<file path="config.mk">
export PLATFORM = ihp-sg13g2
export DESIGN_NAME = mem_bridge_flat
export DESIGN_NICKNAME = d
export VERILOG_FILES = /design/src/rtl/mem_bridge_if.sv /design/src/rtl/mem_bridge.sv /design/src/flat_wrapper.sv
export SDC_FILE = /design/constraint.sdc
export NUM_CORES = 1
export LEC_CHECK = 0
export BUFFER_PORTS_ARGS = -buffer_cell sg13g2_buf_2
export CORE_UTILIZATION = 29
export CTS_CLUSTER_DIAMETER = 120
export DETAILED_ROUTE_END_ITERATION = 8
export PLACE_DENSITY_LB_ADDON = 0.3
export SLEW_MARGIN = 0
export SYNTH_ARGS = -nofsm -noshare
export SYNTH_HDL_FRONTEND = slang
export SYNTH_SLANG_ARGS = --single-unit
</file>
<file path="constraint.sdc">
create_clock -name clk -period 1.2 [get_ports clk]
set_input_delay 0.12 -clock clk [delete_from_list [all_inputs] [get_ports clk]]
set_output_delay 0.12 -clock clk [all_outputs]
set_load 0.02 [all_outputs]
</file>
<file path="src/rtl/mem_bridge_if.sv">
// mem_bridge_if: word-wide valid/ready memory bus with byte strobes and a
// separate read-data return channel (rvalid/rdata).
interface mem_bridge_if;
  logic        bus_valid;
  logic        bus_ready;
  logic        bus_we;
  logic [31:0] bus_addr;
  logic [3:0]  bus_wstrb;
  logic [31:0] bus_wdata;
  logic        bus_rvalid;
  logic [31:0] bus_rdata;

  // Bridge side: issues requests, receives handshake and read data
  modport master (
    output bus_valid, bus_we, bus_addr, bus_wstrb, bus_wdata,
    input  bus_ready, bus_rvalid, bus_rdata
  );

  // Memory side: accepts requests, returns read data
  modport slave (
    input  bus_valid, bus_we, bus_addr, bus_wstrb, bus_wdata,
    output bus_ready, bus_rvalid, bus_rdata
  );
endinterface

</file>
<file path="src/rtl/mem_bridge.sv">
// mem_bridge: load/store and fetch bridge between the datapath memory port
// and a word-wide valid/ready bus. Store data is lane-replicated with byte
// strobes; load data comes back lane-shifted and sign/zero-extended, with a
// one-cycle core_done pulse marking completion.
// Optional feature macro: MEM_MISALIGN_TRAP_EN -- when defined, misaligned
// half/word accesses complete with core_err=1 and never reach the bus.
module mem_bridge (
  input  logic         clk,
  input  logic         rst,
  input  logic         core_req,
  input  logic         core_we,
  input  logic [31:0]  core_addr,
  input  logic [2:0]   core_size,
  input  logic [31:0]  core_wdata,
  output logic [31:0]  core_rdata,
  output logic         core_done,
  output logic         core_err,
  mem_bridge_if.master bus
);

  typedef enum logic [2:0] {IDLE, REQ, RESP, DONE, ERR} state_t;

  state_t      state, state_next;
  logic        acc_we;
  logic [31:0] acc_addr;
  logic [2:0]  acc_size;
  logic [31:0] acc_wdata;
  logic [1:0]  off;
  logic        misaligned;
  logic [3:0]  lane_strb;
  logic [31:0] lane_wdata;
  logic [31:0] lane_rdata;
  logic [31:0] load_data;

  assign off       = acc_addr[1:0];
  assign bus.bus_addr  = {acc_addr[31:2], 2'b00};
  assign bus.bus_wdata = lane_wdata;

  // State register
  always_ff @(posedge clk) begin
    if (rst) state <= IDLE;
    else     state <= state_next;
  end

  // Capture the access at acceptance so the bus payload cannot move while REQ waits
  always_ff @(posedge clk) begin
    if (rst) begin
      acc_we    <= 1'b0;
      acc_addr  <= '0;
      acc_size  <= '0;
      acc_wdata <= '0;
    end else if (state == IDLE && core_req) begin
      acc_we    <= core_we;
      acc_addr  <= core_addr;
      acc_size  <= core_size;
      acc_wdata <= core_wdata;
    end
  end

  // Alignment check on the incoming request; only meaningful when trapping is built in
  always_comb begin
    misaligned = 1'b0;
`ifdef MEM_MISALIGN_TRAP_EN
    case (core_size[1:0])
      2'd0:    misaligned = 1'b0;
      2'd1:    misaligned = core_addr[0];
      default: misaligned = |core_addr[1:0];
    endcase
`endif
  end

  // Next-state and handshake outputs; bus signals only live in REQ
  always_comb begin
    state_next    = state;
    bus.bus_valid = 1'b0;
    bus.bus_we    = 1'b0;
    bus.bus_wstrb = 4'h0;
    core_done     = 1'b0;
    core_err      = 1'b0;
    unique case (state)
      IDLE: begin
        if (core_req) state_next = misaligned ? ERR : REQ;
      end
      REQ: begin
        bus.bus_valid = 1'b1;
        bus.bus_we    = acc_we;
        bus.bus_wstrb = lane_strb;
        if (bus.bus_ready) state_next = acc_we ? DONE : RESP;
      end
      RESP: begin
        if (bus.bus_rvalid) state_next = DONE;
      end
      DONE: begin
        core_done  = 1'b1;
        state_next = IDLE;
      end
      ERR: begin
        core_done  = 1'b1;
`ifdef MEM_MISALIGN_TRAP_EN
        core_err   = 1'b1;
`endif
        state_next = IDLE;
      end
      default: state_next = IDLE;
    endcase
  end

  // Byte strobes and lane replication; half uses only addr[1], word ignores the offset
  always_comb begin
    lane_strb  = 4'hF;
    lane_wdata = acc_wdata;
    case (acc_size[1:0])
      2'd0: begin
        lane_strb  = 4'b0001 << off;
        lane_wdata = {4{acc_wdata[7:0]}};
      end
      2'd1: begin
        lane_strb  = 4'b0011 << {off[1], 1'b0};
        lane_wdata = {2{acc_wdata[15:0]}};
      end
      default: ;
    endcase
  end

  // Shift the addressed lane down and extend; size[2] selects zero-extension
  always_comb begin
    lane_rdata = bus.bus_rdata;
    load_data  = bus.bus_rdata;
    case (acc_size[1:0])
      2'd0: begin
        lane_rdata = bus.bus_rdata >> {off, 3'b000};
        load_data  = acc_size[2] ? {24'd0, lane_rdata[7:0]}
                                 : {{24{lane_rdata[7]}}, lane_rdata[7:0]};
      end
      2'd1: begin
        lane_rdata = bus.bus_rdata >> {off[1], 4'b0000};
        load_data  = acc_size[2] ? {16'd0, lane_rdata[15:0]}
                                 : {{16{lane_rdata[15]}}, lane_rdata[15:0]};
      end
      default: ;
    endcase
  end

  // Load result register; holds across stores and traps until the next load returns
  always_ff @(posedge clk) begin
    if (rst)                                core_rdata <= '0;
    else if (state == RESP && bus.bus_rvalid) core_rdata <= load_data;
  end

endmodule

</file>
<file path="src/flat_wrapper.sv">
// flat-port wrapper written by rule: the top's interface ports become plain ports
module mem_bridge_flat 
  (clk, rst, core_req, core_we, core_addr, core_size, core_wdata, core_rdata, core_done, core_err, bus_bus_valid, bus_bus_we, bus_bus_addr, bus_bus_wstrb, bus_bus_wdata, bus_bus_ready, bus_bus_rvalid, bus_bus_rdata);
  mem_bridge_if bus_i ();
  input  logic clk;
  input  logic rst;
  input  logic core_req;
  input  logic core_we;
  input  logic [31:0] core_addr;
  input  logic [2:0] core_size;
  input  logic [31:0] core_wdata;
  output logic [31:0] core_rdata;
  output logic core_done;
  output logic core_err;
  output wire logic [$bits(bus_i.bus_valid)-1:0] bus_bus_valid;
  output wire logic [$bits(bus_i.bus_we)-1:0] bus_bus_we;
  output wire logic [$bits(bus_i.bus_addr)-1:0] bus_bus_addr;
  output wire logic [$bits(bus_i.bus_wstrb)-1:0] bus_bus_wstrb;
  output wire logic [$bits(bus_i.bus_wdata)-1:0] bus_bus_wdata;
  input wire logic [$bits(bus_i.bus_ready)-1:0] bus_bus_ready;
  input wire logic [$bits(bus_i.bus_rvalid)-1:0] bus_bus_rvalid;
  input wire logic [$bits(bus_i.bus_rdata)-1:0] bus_bus_rdata;
  assign bus_bus_valid = bus_i.bus_valid;
  assign bus_bus_we = bus_i.bus_we;
  assign bus_bus_addr = bus_i.bus_addr;
  assign bus_bus_wstrb = bus_i.bus_wstrb;
  assign bus_bus_wdata = bus_i.bus_wdata;
  assign bus_i.bus_ready = bus_bus_ready;
  assign bus_i.bus_rvalid = bus_bus_rvalid;
  assign bus_i.bus_rdata = bus_bus_rdata;
  mem_bridge u_core (.clk(clk), .rst(rst), .core_req(core_req), .core_we(core_we), .core_addr(core_addr), .core_size(core_size), .core_wdata(core_wdata), .core_rdata(core_rdata), .core_done(core_done), .core_err(core_err), .bus(bus_i));
endmodule
</file>
==> results of run 1 <==
[metal layers]
metal / part of all wire / GRT usage / vias up
Metal1: - / - / 2886
Metal2: 0.51 / 0.172 / 2385
Metal4: 0.015 / 0.00136 / 0
Metal5: 0 / 0 / -
Metal3: 0.47 / 0.124 / 83
[critical path: cells and delay by family (launching register included)]
kind	cells	cell delay, ns
buffers and inverters	3	0.28
DFF	1	0.20
and+or+nand+nor	1	0.06
muxes	1	0.19
[cell usage after synthesis, drive strengths merged]
master  instances
nand2         155
nor3           24
nor2            6
and2            6
a221oi         26
tiehi           1
buf            96
or2             2
dfrbpq        102
o21ai          52
nand3b          1
a21oi          96
nor2b          10
mux2           17
or3             1
tielo           1
inv            31
and3            2
nand2b         12
[cells in the final DEF (no fill, tap or decap)]
master and instances:
a21oi_1 92, nand2_2 1, dfrbpq_2 4, buf_4 6
dlygate4sd3_1 67, nor2b_2 7, mux2_1 17, tielo 3
nor2_2 3, nand3b_1 1, and3_1 2, or2_1 2
o21ai_1 52, buf_8 19, dfrbpq_1 98, nor2b_1 3
nand2b_1 12, buf_1 62, tiehi 102, a221oi_1 26
and2_1 4, buf_2 214, nor2_1 3, inv_2 1
nand2_1 154, a21oi_2 4, and2_2 2, nor3_1 24
inv_4 1, or3_1 1, inv_1 39, buf_16 18
[what timing repair did]
item	in CTS	in global routing
setup buffers	7	6
pin swaps	1	9
hold buffers	67	0
endpoints found under the setup margin	27	35
gates resized for setup	30	22
endpoints found under the hold margin	67	0
[state kept, by name (all words and copies together) (netlist names)]
signal	count
u_core.acc_addr	32
u_core.acc_size	3
u_core.acc_wdata	32
u_core.acc_we	1
u_core.core_rdata	32
u_core.state	2
[where the power goes]
| part | total, mW | switching (mW) | internal [mW] |
|---|---|---|---|
| Clock | 3.09 | 1.07 | 2.02 |
| Combinational | 1.35 | 0.687 | 0.660 |
| Sequential | 4.92 | 0.0803 | 4.84 |
| Total | 9.36 | 1.83 | 7.52 |
[cell type report]
type | count | area, µm²
multi-input cells | 410 | 3800
clock buffers | 17 | 749
fillers | 2108 | 18900
tie cells | 105 | 762
inverters | 31 | 176
repair buffers | 369 | 4090
flip-flops and latches | 102 | 5000
clock inverters | 10 | 54.4
[worst min-delay path by stage]
| stage | cells past startpoint | to | from | slack, ns |
|---|---|---|---|---|
| 2_1_floorplan | 2 | u_core.acc_addr[0]$_SDFFE_PP0P_ | core_addr[0] | 0.23 |
| 3_3_place_gp | 2 | u_core.core_rdata[1]$_SDFFE_PP0P_ | u_core.core_rdata[1]$_SDFFE_PP0P_ | 0.28 |
| 3_5_place_dp | 2 | u_core.core_rdata[1]$_SDFFE_PP0P_ | u_core.core_rdata[1]$_SDFFE_PP0P_ | 0.28 |
| 4_1_cts | 3 | u_core.acc_size[2]$_SDFFE_PP0P_ | core_size[2] | 0.001 |
| 5_1_grt | 3 | u_core.acc_size[2]$_SDFFE_PP0P_ | core_size[2] | 0.02 |
| 6_report | 3 | u_core.acc_size[2]$_SDFFE_PP0P_ | core_size[2] | 0.02 |
[metrics by stage]
stage | instance area, µm² | setup WS (ns) | instances
2_1_floorplan | 10700 | 0.251 | 744
3_3_place_gp | 12300 | 0.0343 | 938
3_5_place_dp | 12300 | 0.0441 | 938
4_1_cts | 14400 | 0.000495 | 1039
5_1_grt | 14600 | -0.0464 | 1044
6_report | 14600 | 0.0494 | 1044
[cell families (layout without fill, tap and decap cells)]
logic type	Yosys count	after routing	share of synthesized area
AOI/OAI and AO/OA	174	174	0.173
buffers and inverters	127	427	0.119
DFF	102	102	0.502
muxes	17	17	0.0310
other	2	105	0.00146
and+or+nand+nor	219	219	0.173
==> impl_results.md, run 1 <==
- R2R depth: 6
- Worst Max-Slew Pin Slew: 0.220 ns
- Num ports: about 210
- FF-to-FF Start: u_core.acc_size[0]$_SDFFE_PP0P_
- DRT Pass-1 Iters: 4
- Initial DRC Count: around 190
- First-pass GRT wire length: 40.1 mm
- Max Cap Viol: 0
- Syn Area/Cell: between 15 and 20 µm²
- GRT Residual Overflow: 0
- # setup viols final: 0
- Max-fanout violation count: 1
- Slowest CP cell: dfrbpq_2
- Initial antenna violation count: 0
- Slowest stage delay, CP: ~0.20 ns
- Total global-route track usage: 0.0732
- Layout Utilization: 0.437
- Vias: roughly 5,400
- Worst clock skew: 0.00747 ns
- Area Growth Syn to Fin: 47.1%
- Post-synth top area cell: dfrbpq_1
- Reg2Reg Setup Slack: 0.09 ns
- Violated checks: fanout limit
- Rel. slew slack: 0.912
- Post-synth cell types: 25
- Wire per inst: between 20 and 30 µm
- CTS clock-pin slew for the worst setup and hold paths: 0.03 ns
- Yosys top cell area share: 0.502
- Mapped Cells: 641
- Diode count: 0
- DRC viols: 0
- RSZ-0062 raised after global routing: yes
- Root Driver: buf_8
- Initial core utilization: 0.297
- Sequential share of the synthesized area: 0.502
- Final wirelength: approximately 27 mm
- Hold WC Path Type: in2reg
- Post-layout min period: 1.15 ns
- WL Metal4: approximately 390 µm
- Die Area: slightly below 50,000 µm²
- Clk sinks: around 100
- Drt via density: 5.13
- TritonCTS buffer count: 17
- Clock latency on the worst-skew pair: ~0.30 ns
- Cell Pwr Density: 639 nW/µm²
- Port bufs: 205
- Core area: approximately 34,000 µm²
- CP Launch Type: register
- Die height: 220 µm
- Critical R2R Capture: u_core.core_rdata[21]$_SDFFE_PP0P_
- Most used cell, CP: buf_8
- Overall power: between 9 and 10 mW
- Endpoints failing hold: 0
- Worst hold margin: roughly 0.018 ns
- # rows: between 40 and 50
- Dominant cells by area after synthesis: dfrbpq_1 50%, nand2_1 11%, a21oi_1 8.7%
- H-tree Lvls: 4
- Nets: ~1,100
- Setup Crit Path Kind: reg2out
- Maximum VDD drop: around 0.048 V
- # Taps: 0
- Max Slew Vio Count: 0
- DP HPWL: about 21 mm
- Syn Std Cell Area: ~10000 µm²
- Layout cell share with drive strength beyond 1: 0.268
- Post-route ant nets: 0
- Crit. End Element: output pin
- Crit-path max FO: 8
- Die width: 220 µm
- #FFs+latches synth: ~100
- Critical Path AT: a little over 1 ns
- Ys Warns: 1
- Final setup TNS: 0 ns
- Clock Path Buffers: 2
- Fin crit share: 0.959
- Lkg Pwr: roughly 1300 nW
- Fmax: slightly below 0.9 GHz
- Outcome: complete, but fails checks
- CP Capture Point: bus_bus_wdata[15]
- Req. time, crit path: around 1.1 ns
- Vias in the first global route: ~5,700
- GPL Wtd Cong: ~0.57
- Pin count of the biggest net entering global routing: 17
- DRT Metal2 WL: about 14 mm
- Cells along the critical path: buf_8 > nor2_2 > buf_8 > mux2_1 > buf_8
- Critical Path Source: u_core.acc_size[1]$_SDFFE_PP0P_
- CTS tree: done
- Metal3 wire length: 12.6 mm
Note: power is estimated with default switching activity, not from simulation.
==> run 2: changes to the inputs <==
--- a/config.mk
+++ b/config.mk
@@ -5,10 +5,12 @@
 export SDC_FILE = /design/constraint.sdc
 export NUM_CORES = 1
 export LEC_CHECK = 0
-export BUFFER_PORTS_ARGS = -buffer_cell sg13g2_buf_2
+export BUFFER_PORTS_ARGS = -buffer_cell sg13g2_buf_4
+export CAP_MARGIN = 10
 export CORE_UTILIZATION = 29
 export CTS_CLUSTER_DIAMETER = 120
 export DETAILED_ROUTE_END_ITERATION = 8
+export HOLD_SLACK_MARGIN = 0.05
 export PLACE_DENSITY_LB_ADDON = 0.3
 export SLEW_MARGIN = 0
 export SYNTH_ARGS = -nofsm -noshare
==> run 2 against run 1 <==
Against the previous run:
- the run still ends with fanout limit unresolved
- register-to-register slack got worse by 0.02 ns
- flip-flop and latch count unchanged
- wire length increased by 1.7%
- non-clock buffer count increased by 5
- global-route usage increased by 0.12 points
- core utilization increased by 3.6 points
- setup slack got worse by 0.013 ns
- cell area increased by 8.2%
- clock skew decreased by 0.0038 ns
- highest routed layer unchanged
- worst hold slack improved by 0.049 ns
==> impl_results.md, run 2 (synthesis results as in run 1) <==
- TritonCTS buffer count: 17
- WP depth: 6
- Max-fanout violation count: 1
- Setup Crit Path Kind: reg2out
- CTS tree: done
- Most frequent cells in the layout: 218 x buf_4, 153 x nand2_1, 102 x tiehi, 98 x dfrbpq_1, 94 x a21oi_1
- Pin count of the biggest net entering global routing: 17
- Num ports: 209
- Initial antenna violation count: 0
- Biggest regs: u_core.acc_addr x32, u_core.acc_wdata x32, u_core.core_rdata x32
- Overall power: 9.56 mW
- Clock latency on the worst-skew pair: roughly 0.30 ns
- Layout cell share with drive strength beyond 1: 0.273
- Wire per inst: between 20 and 30 µm
- First-pass GRT wire length: ~41 mm
- Final wirelength: roughly 27 mm
- Footprint of the multi-input gates: around 3800 µm²
- Crit. End Element: output pin
- Max Cap Viol: 0
- Req. time, crit path: about 1.1 ns
- Hold path cells: 3
- Post-DP Area: roughly 13,000 µm²
- Hold_sp: core_req
- Register cell area after layout: about 5000 µm²
- Fin crit share: 0.969
- Cell Pwr Density: roughly 600 nW/µm²
- Nets: ~1,100
- Cells along the critical path: buf_8 > nor2b_2 > buf_2 > o21ai_1 > and2_1 > buf_4
- Largest delay contributor family on the critical path: buffers and inverters
- Fmax: approximately 0.86 GHz
- Die width: between 200 and 250 µm
- Worst Max-Slew Pin Slew: 0.203 ns
- Worst path bufs/invs: 3
- Vias in the first global route: 5,790
- DRC viols: 0
- Critical Path AT: 1.04 ns
- Hold WC Path Type: in2reg
- DRT Pass-1 Iters: 6
- Vias: about 5,300
- Outcome: complete, but fails checks
- Die height: 220 µm
- Post-Layout Cell Count: around 1,000
- Worst clock skew: ~0.0036 ns
- # Taps: 0
- Maximum VDD drop: ~0.019 V
- GRT Residual Overflow: 0
- FF-to-FF Start: u_core.acc_size[1]$_SDFFE_PP0P_
- Most common cell after layout, fill and taps aside: buf_4
- Drt via density: just over 5
- H-tree Lvls: 4
- CP Launch Type: register
- Violated checks: fanout limit
- Slowest CP cell: dfrbpq_2
- Rel. slew slack: 0.919
- Die Area: slightly below 50,000 µm²
- # rows: between 40 and 50
- Final worst setup slack: ~0.037 ns
- Port bufs: 205
- CTS clock-pin slew for the worst setup and hold paths: 0.03 ns
- Initial core utilization: 0.297
- Area Growth Syn to Fin: 59.3%
- Critical Path Source: u_core.acc_size[0]$_SDFFE_PP0P_
- Setup slack at placement: between 0.07 and 0.08 ns
- Post-route ant nets: 0
- Max Slew Vio Count: 0
- Core area: 33,500 µm²
- Endpoints failing hold: 0
- DP HPWL: between 20 and 25 mm
- Clk sinks: 102
- Post-layout min period: ~1.2 ns
- GPL Wtd Cong: 0.566
- Placed Cells: ~940
- Total global-route track usage: 0.0745
- Lkg Pwr: approximately 1200 nW
- Slowest stage delay, CP: around 0.20 ns
- Worst hold margin: about 0.066 ns
- Crit-path max FO: 6
- Diode count: 0
- Clock Path Buffers: 2
- Post-route cell area: around 16,000 µm²
- Initial DRC Count: around 200
- Root Driver: buf_8
- Fill cell count: 1,990
- R2R depth: 7
- # setup viols final: 0
- RSZ-0062 raised after global routing: yes
-- run 2: changes by cell type in the layout (fill, tap and decap cells not counted) --
cell and change:
buf_16 -1, nand2_1 -1, nor2b_2 -2, dlygate4sd3_1 +4, buf_8 +1, buf_2 -203, a21oi_2 -2, buf_4 +212
nand2_2 +1, buf_1 -8, nor2b_1 +2, a21oi_1 +2
-- run 2: worst paths after layout --
check	end	slack, ns
max	bus_bus_wstrb[2]	0.04
min	u_core.state[0]$_SDFFE_PP0P_	0.07
max reg2reg	u_core.core_rdata[13]$_SDFFE_PP0P_	0.07
min reg2reg	u_core.core_rdata[1]$_SDFFE_PP0P_	0.29
-- run 2: layout make-up --
cell class                      count  share of cell area
Clock buffer                       17              0.0473
Inverter                           31              0.0111
Tie cell                          105              0.0481
Timing Repair Buffer              374               0.335
Clock inverter                     10             0.00344
Multi-Input combinational cell    410               0.239
Sequential cell                   102               0.316
-- run 2: layer usage --
layer | routed length, µm | GRT usage | part of all wire
Metal5 | 0 | 0 | 0
Metal4 | 394 | 0 | 0.015
Metal3 | 12700 | 0.127 | 0.47
Metal2 | 14000 | 0.175 | 0.52
-- run 2: through the flow --
step	TNS, ns	util
2_1_floorplan	0	-
5_1_grt	-0.374	0.473
3_3_place_gp	0	0.403
4_1_cts	-0.0138	0.465
6_report	0	0.473
3_5_place_dp	0	0.403
-- run 2: what timing repair did --
| item | 4_1_cts | 5_1_grt |
|---|---|---|
| pin swaps | 2 | 10 |
| endpoints found under the hold margin | 71 | 0 |
| endpoints found under the setup margin | 25 | 55 |
| hold buffers | 71 | 0 |
| setup buffers | 7 | 8 |
| gates resized for setup | 22 | 30 |
-- run 2: worst register-to-register path: stages (launching register included) --
cell	delay (ns)
dfrbpq_2	0.21
buf_1	0.10
buf_2	0.10
or3_1	0.14
a21oi_2	0.09
o21ai_1	0.09
buf_2	0.13
a221oi_1	0.13
-- run 2: power breakdown --
| group | switching, mW | total [mW] | internal, mW |
|---|---|---|---|
| Clock | 1.08 | 3.10 | 2.02 |
| Sequential | 0.0876 | 4.93 | 4.84 |
| Combinational | 0.693 | 1.53 | 0.832 |
| Total | 1.86 | 9.56 | 7.70 |
==> run 3: changes to the inputs <==
--- a/config.mk
+++ b/config.mk
@@ -5,6 +5,7 @@
 export SDC_FILE = /design/constraint.sdc
 export NUM_CORES = 1
 export LEC_CHECK = 0
+export ABC_AREA = 1
 export BUFFER_PORTS_ARGS = -buffer_cell sg13g2_buf_4
 export CAP_MARGIN = 10
 export CORE_UTILIZATION = 29
@@ -12,6 +13,7 @@
 export DETAILED_ROUTE_END_ITERATION = 8
 export HOLD_SLACK_MARGIN = 0.05
 export PLACE_DENSITY_LB_ADDON = 0.3
+export RECOVER_POWER = 100
 export SLEW_MARGIN = 0
 export SYNTH_ARGS = -nofsm -noshare
 export SYNTH_HDL_FRONTEND = slang
==> run 3 against run 2 <==
Against the previous run:
- the run still ends with fanout limit unresolved
- clock power about the same
- critical path depth up 1
- via count up 7.5%
- die area about the same
- core utilization down 0.32 points
- synthesized area about the same
- power up 8.7%
- sequential power up 4.9%
- setup slack worse by 0.023 ns
- largest cell class is now flip-flops and latches
- largest power group unchanged
- highest routed layer is now Metal5
==> impl_results.md, run 3 <==
- # Taps: 0
- Area Growth Syn to Fin: 58.1%
- Setup Crit Path Kind: reg2out
- Final worst setup slack: about 0.014 ns
- Max-fanout violation count: 1
- Slowest stage delay, CP: roughly 0.20 ns
- Top post-synthesis cells by count: 120 x o21ai_1, 115 x inv_1, 110 x a21oi_1
- Pin count of the biggest net entering global routing: 17
- GPL Wtd Cong: about 0.56
- Top FF cell, synth: dfrbpq_1
- Fmax: 0.843 GHz
- Post-route ant nets: 0
- CTS tree: done
- TritonCTS buffer count: 17
- Clock Path Buffers: 2
- Lkg Pwr: between 1000 and 1500 nW
- DP HPWL: between 20 and 25 mm
- Port bufs: just over 200
- Cells along the critical path: nor2_2 > buf_8 > buf_16 > buf_16 > nand2_2 > o21ai_1 > buf_4
- Root Driver: buf_8
- Initial antenna violation count: 0
- Layout cell share with drive strength beyond 1: 0.198
- Violated checks: fanout limit
- Biggest regs: u_core.acc_addr x32, u_core.acc_wdata x32, u_core.core_rdata x32
- H-tree Lvls: 4
- Core area: between 30,000 and 40,000 µm²
- Worst path bufs/invs: 4
- GRT Residual Overflow: 0
- Worst Max-Slew Pin Slew: about 0.22 ns
- Worst clock skew: between 0.005 and 0.006 ns
- Slowest CP cell: dfrbpq_2
- Largest family of logic cells by synthesized area: compound AO/OA/AOI/OAI gates
- Die height: 220 µm
- DRT Pass-1 Iters: 4
- Endpoints failing hold: 0
- Diode count: 0
- Die Area: ~49,000 µm²
- Crit. End Element: output pin
- Syn Std Cell Area: 9960 µm²
- Compound-Gate Fraction of Synth Area: 0.222
- First-pass GRT wire length: between 40 and 50 mm
- Yosys top cell area share: 0.502
- Max Slew Vio Count: 0
- Initial core utilization: 0.297
- CP Launch Type: register
- Mapped Cells: about 710
- Most frequent cells in the layout: 144 x buf_4, 131 x buf_1, 125 x inv_1, 120 x o21ai_1, 109 x a21oi_1
- Vias: between 5,000 and 6,000
- Drt via density: around 5
- Post-synthesis mux area share: 0
- Post-synth cell types: 24
- Post-synth top area cell: dfrbpq_1
- Req. time, crit path: 1.08 ns
- Metal3 wire length: ~12 mm
- Max Cap Viol: 0
- Post-DP Area: 13,700 µm²
- Die width: 220 µm
- Crit-path max FO: 8
- Rel. slew slack: 0.912
- #FFs+latches synth: just over 100
- Total global-route track usage: 0.0766
- Nets: about 1,200
- # rows: 48
- Sequential share of the synthesized area: 0.502
- Hold WC Path Type: in2reg
- Ys Warns: 1
- Num ports: ~210
- Clock latency on the worst-skew pair: about 0.3 ns
- Setup slack at placement: between 0.06 and 0.07 ns
- Post-route cell area: 15,700 µm²
- Initial DRC Count: between 200 and 250
- Most common cell after layout, fill and taps aside: buf_4
- DRT Metal2 WL: approximately 15 mm
- Dominant cell by count in the synthesized netlist: o21ai_1
- # setup viols final: 0
- Vias in the first global route: between 5,000 and 6,000
- Critical Path AT: 1.07 ns
- Final wirelength: 27.8 mm
- Maximum VDD drop: between 0.01 and 0.015 V
- Overall power: 10.4 mW
- WL Metal4: ~530 µm
- DRC viols: 0
- Simple-gate portion of the synthesized area: 0.135
- Post-synthesis xor/xnor area fraction: 0
- Fin crit share: 0.989
- Largest delay contributor family on the critical path: buffers and inverters
- CTS clock-pin slew for the worst setup and hold paths: roughly 0.030 ns
- Wire per inst: about 24 µm
- Most used cell, CP: buf_16
- Post-layout min period: 1.19 ns
- Clk sinks: ~100
- Outcome: complete, but fails checks
- Dominant cells by area after synthesis: dfrbpq_1 50%, o21ai_1 11%, a21oi_1 10%
- Layout Utilization: 0.469
- RSZ-0062 raised after global routing: yes
- Syn Area/Cell: 14.0 µm²
- Cell Pwr Density: around 660 nW/µm²
==> run 3: changes by cell type after synthesis, sizes merged, moves of 11 or more <==
cell,previous run,this run
a21oi,96,111
a221oi,26,0
inv,31,119
mux2,17,0
nand2,155,62
nand2b,12,1
nand3,0,12
nor2,6,34
nor2b,10,29
o21ai,52,120
==> run 3: through the flow <==
stage          setup TNS (ns)  hold slack [ns]  cells
3_5_place_dp                0            0.280   1014
3_3_place_gp                0            0.278   1014
5_1_grt                -0.742           0.0769   1140
6_report                    0           0.0913   1140
2_1_floorplan               0            0.230    815
4_1_cts               -0.0530           0.0640   1127
==> run 3: cells by family after synthesis <==
family | count (synthesis)
flops | 102
simple gates | 163
compound gates | 240
buf+inv | 205
other cells | 2
==> run 3: power breakdown <==
group / switching [mW] / internal [mW]
Sequential: 0.134 / 5.04
Clock: 1.07 / 2.02
Combinational: 1.13 / 0.995
==> run 3: cell type report <==
type	count	area, µm²
Fill cell	2069	17800
Sequential cell	102	5010
Timing Repair Buffer	384	4890
Multi-Input combinational cell	403	3610
Tie cell	105	762
Clock buffer	17	749
Inverter	119	659
Clock inverter	10	54.4
==> run 3: worst min-delay path, stage by stage <==
cell     delay [ns]
buf_4          0.06
inv_1          0.03
a21oi_1        0.05
nand2_1        0.03
a21oi_1        0.05
==> run 3: final timing paths <==
kind                                    from                                  to  slack, ns  cells past startpoint
max          u_core.acc_size[1]$_SDFFE_PP0P_                   bus_bus_wdata[15]       0.01                      7
min                                 core_req        u_core.state[0]$_SDFFE_PP0P_       0.09                      5
max reg2reg     u_core.state[1]$_SDFFE_PP0P_  u_core.core_rdata[18]$_SDFFE_PP0P_       0.08                      9
min reg2reg  u_core.acc_addr[8]$_SDFFE_PP0P_     u_core.acc_addr[8]$_SDFFE_PP0P_       0.28                      2
==> run 3: metal layers <==
| layer | vias up | GRT usage | part of all wire |
|---|---|---|---|
| Metal1 | 3081 | - | - |
| Metal2 | 2573 | 0.187 | 0.53 |
| Metal3 | 81 | 0.125 | 0.45 |
| Metal4 | 2 | 0.00127 | 0.019 |
| Metal5 | - | 0 | 0.00025 |
==> run 3: repair_timing <==
action / in CTS / in global routing
endpoints found under the hold margin: 80 / 0
hold buffers: 78 / 0
gates resized for setup: 26 / 24
endpoints found under the setup margin: 26 / 53
setup buffers: 8 / 15
pin swaps: 4 / 8
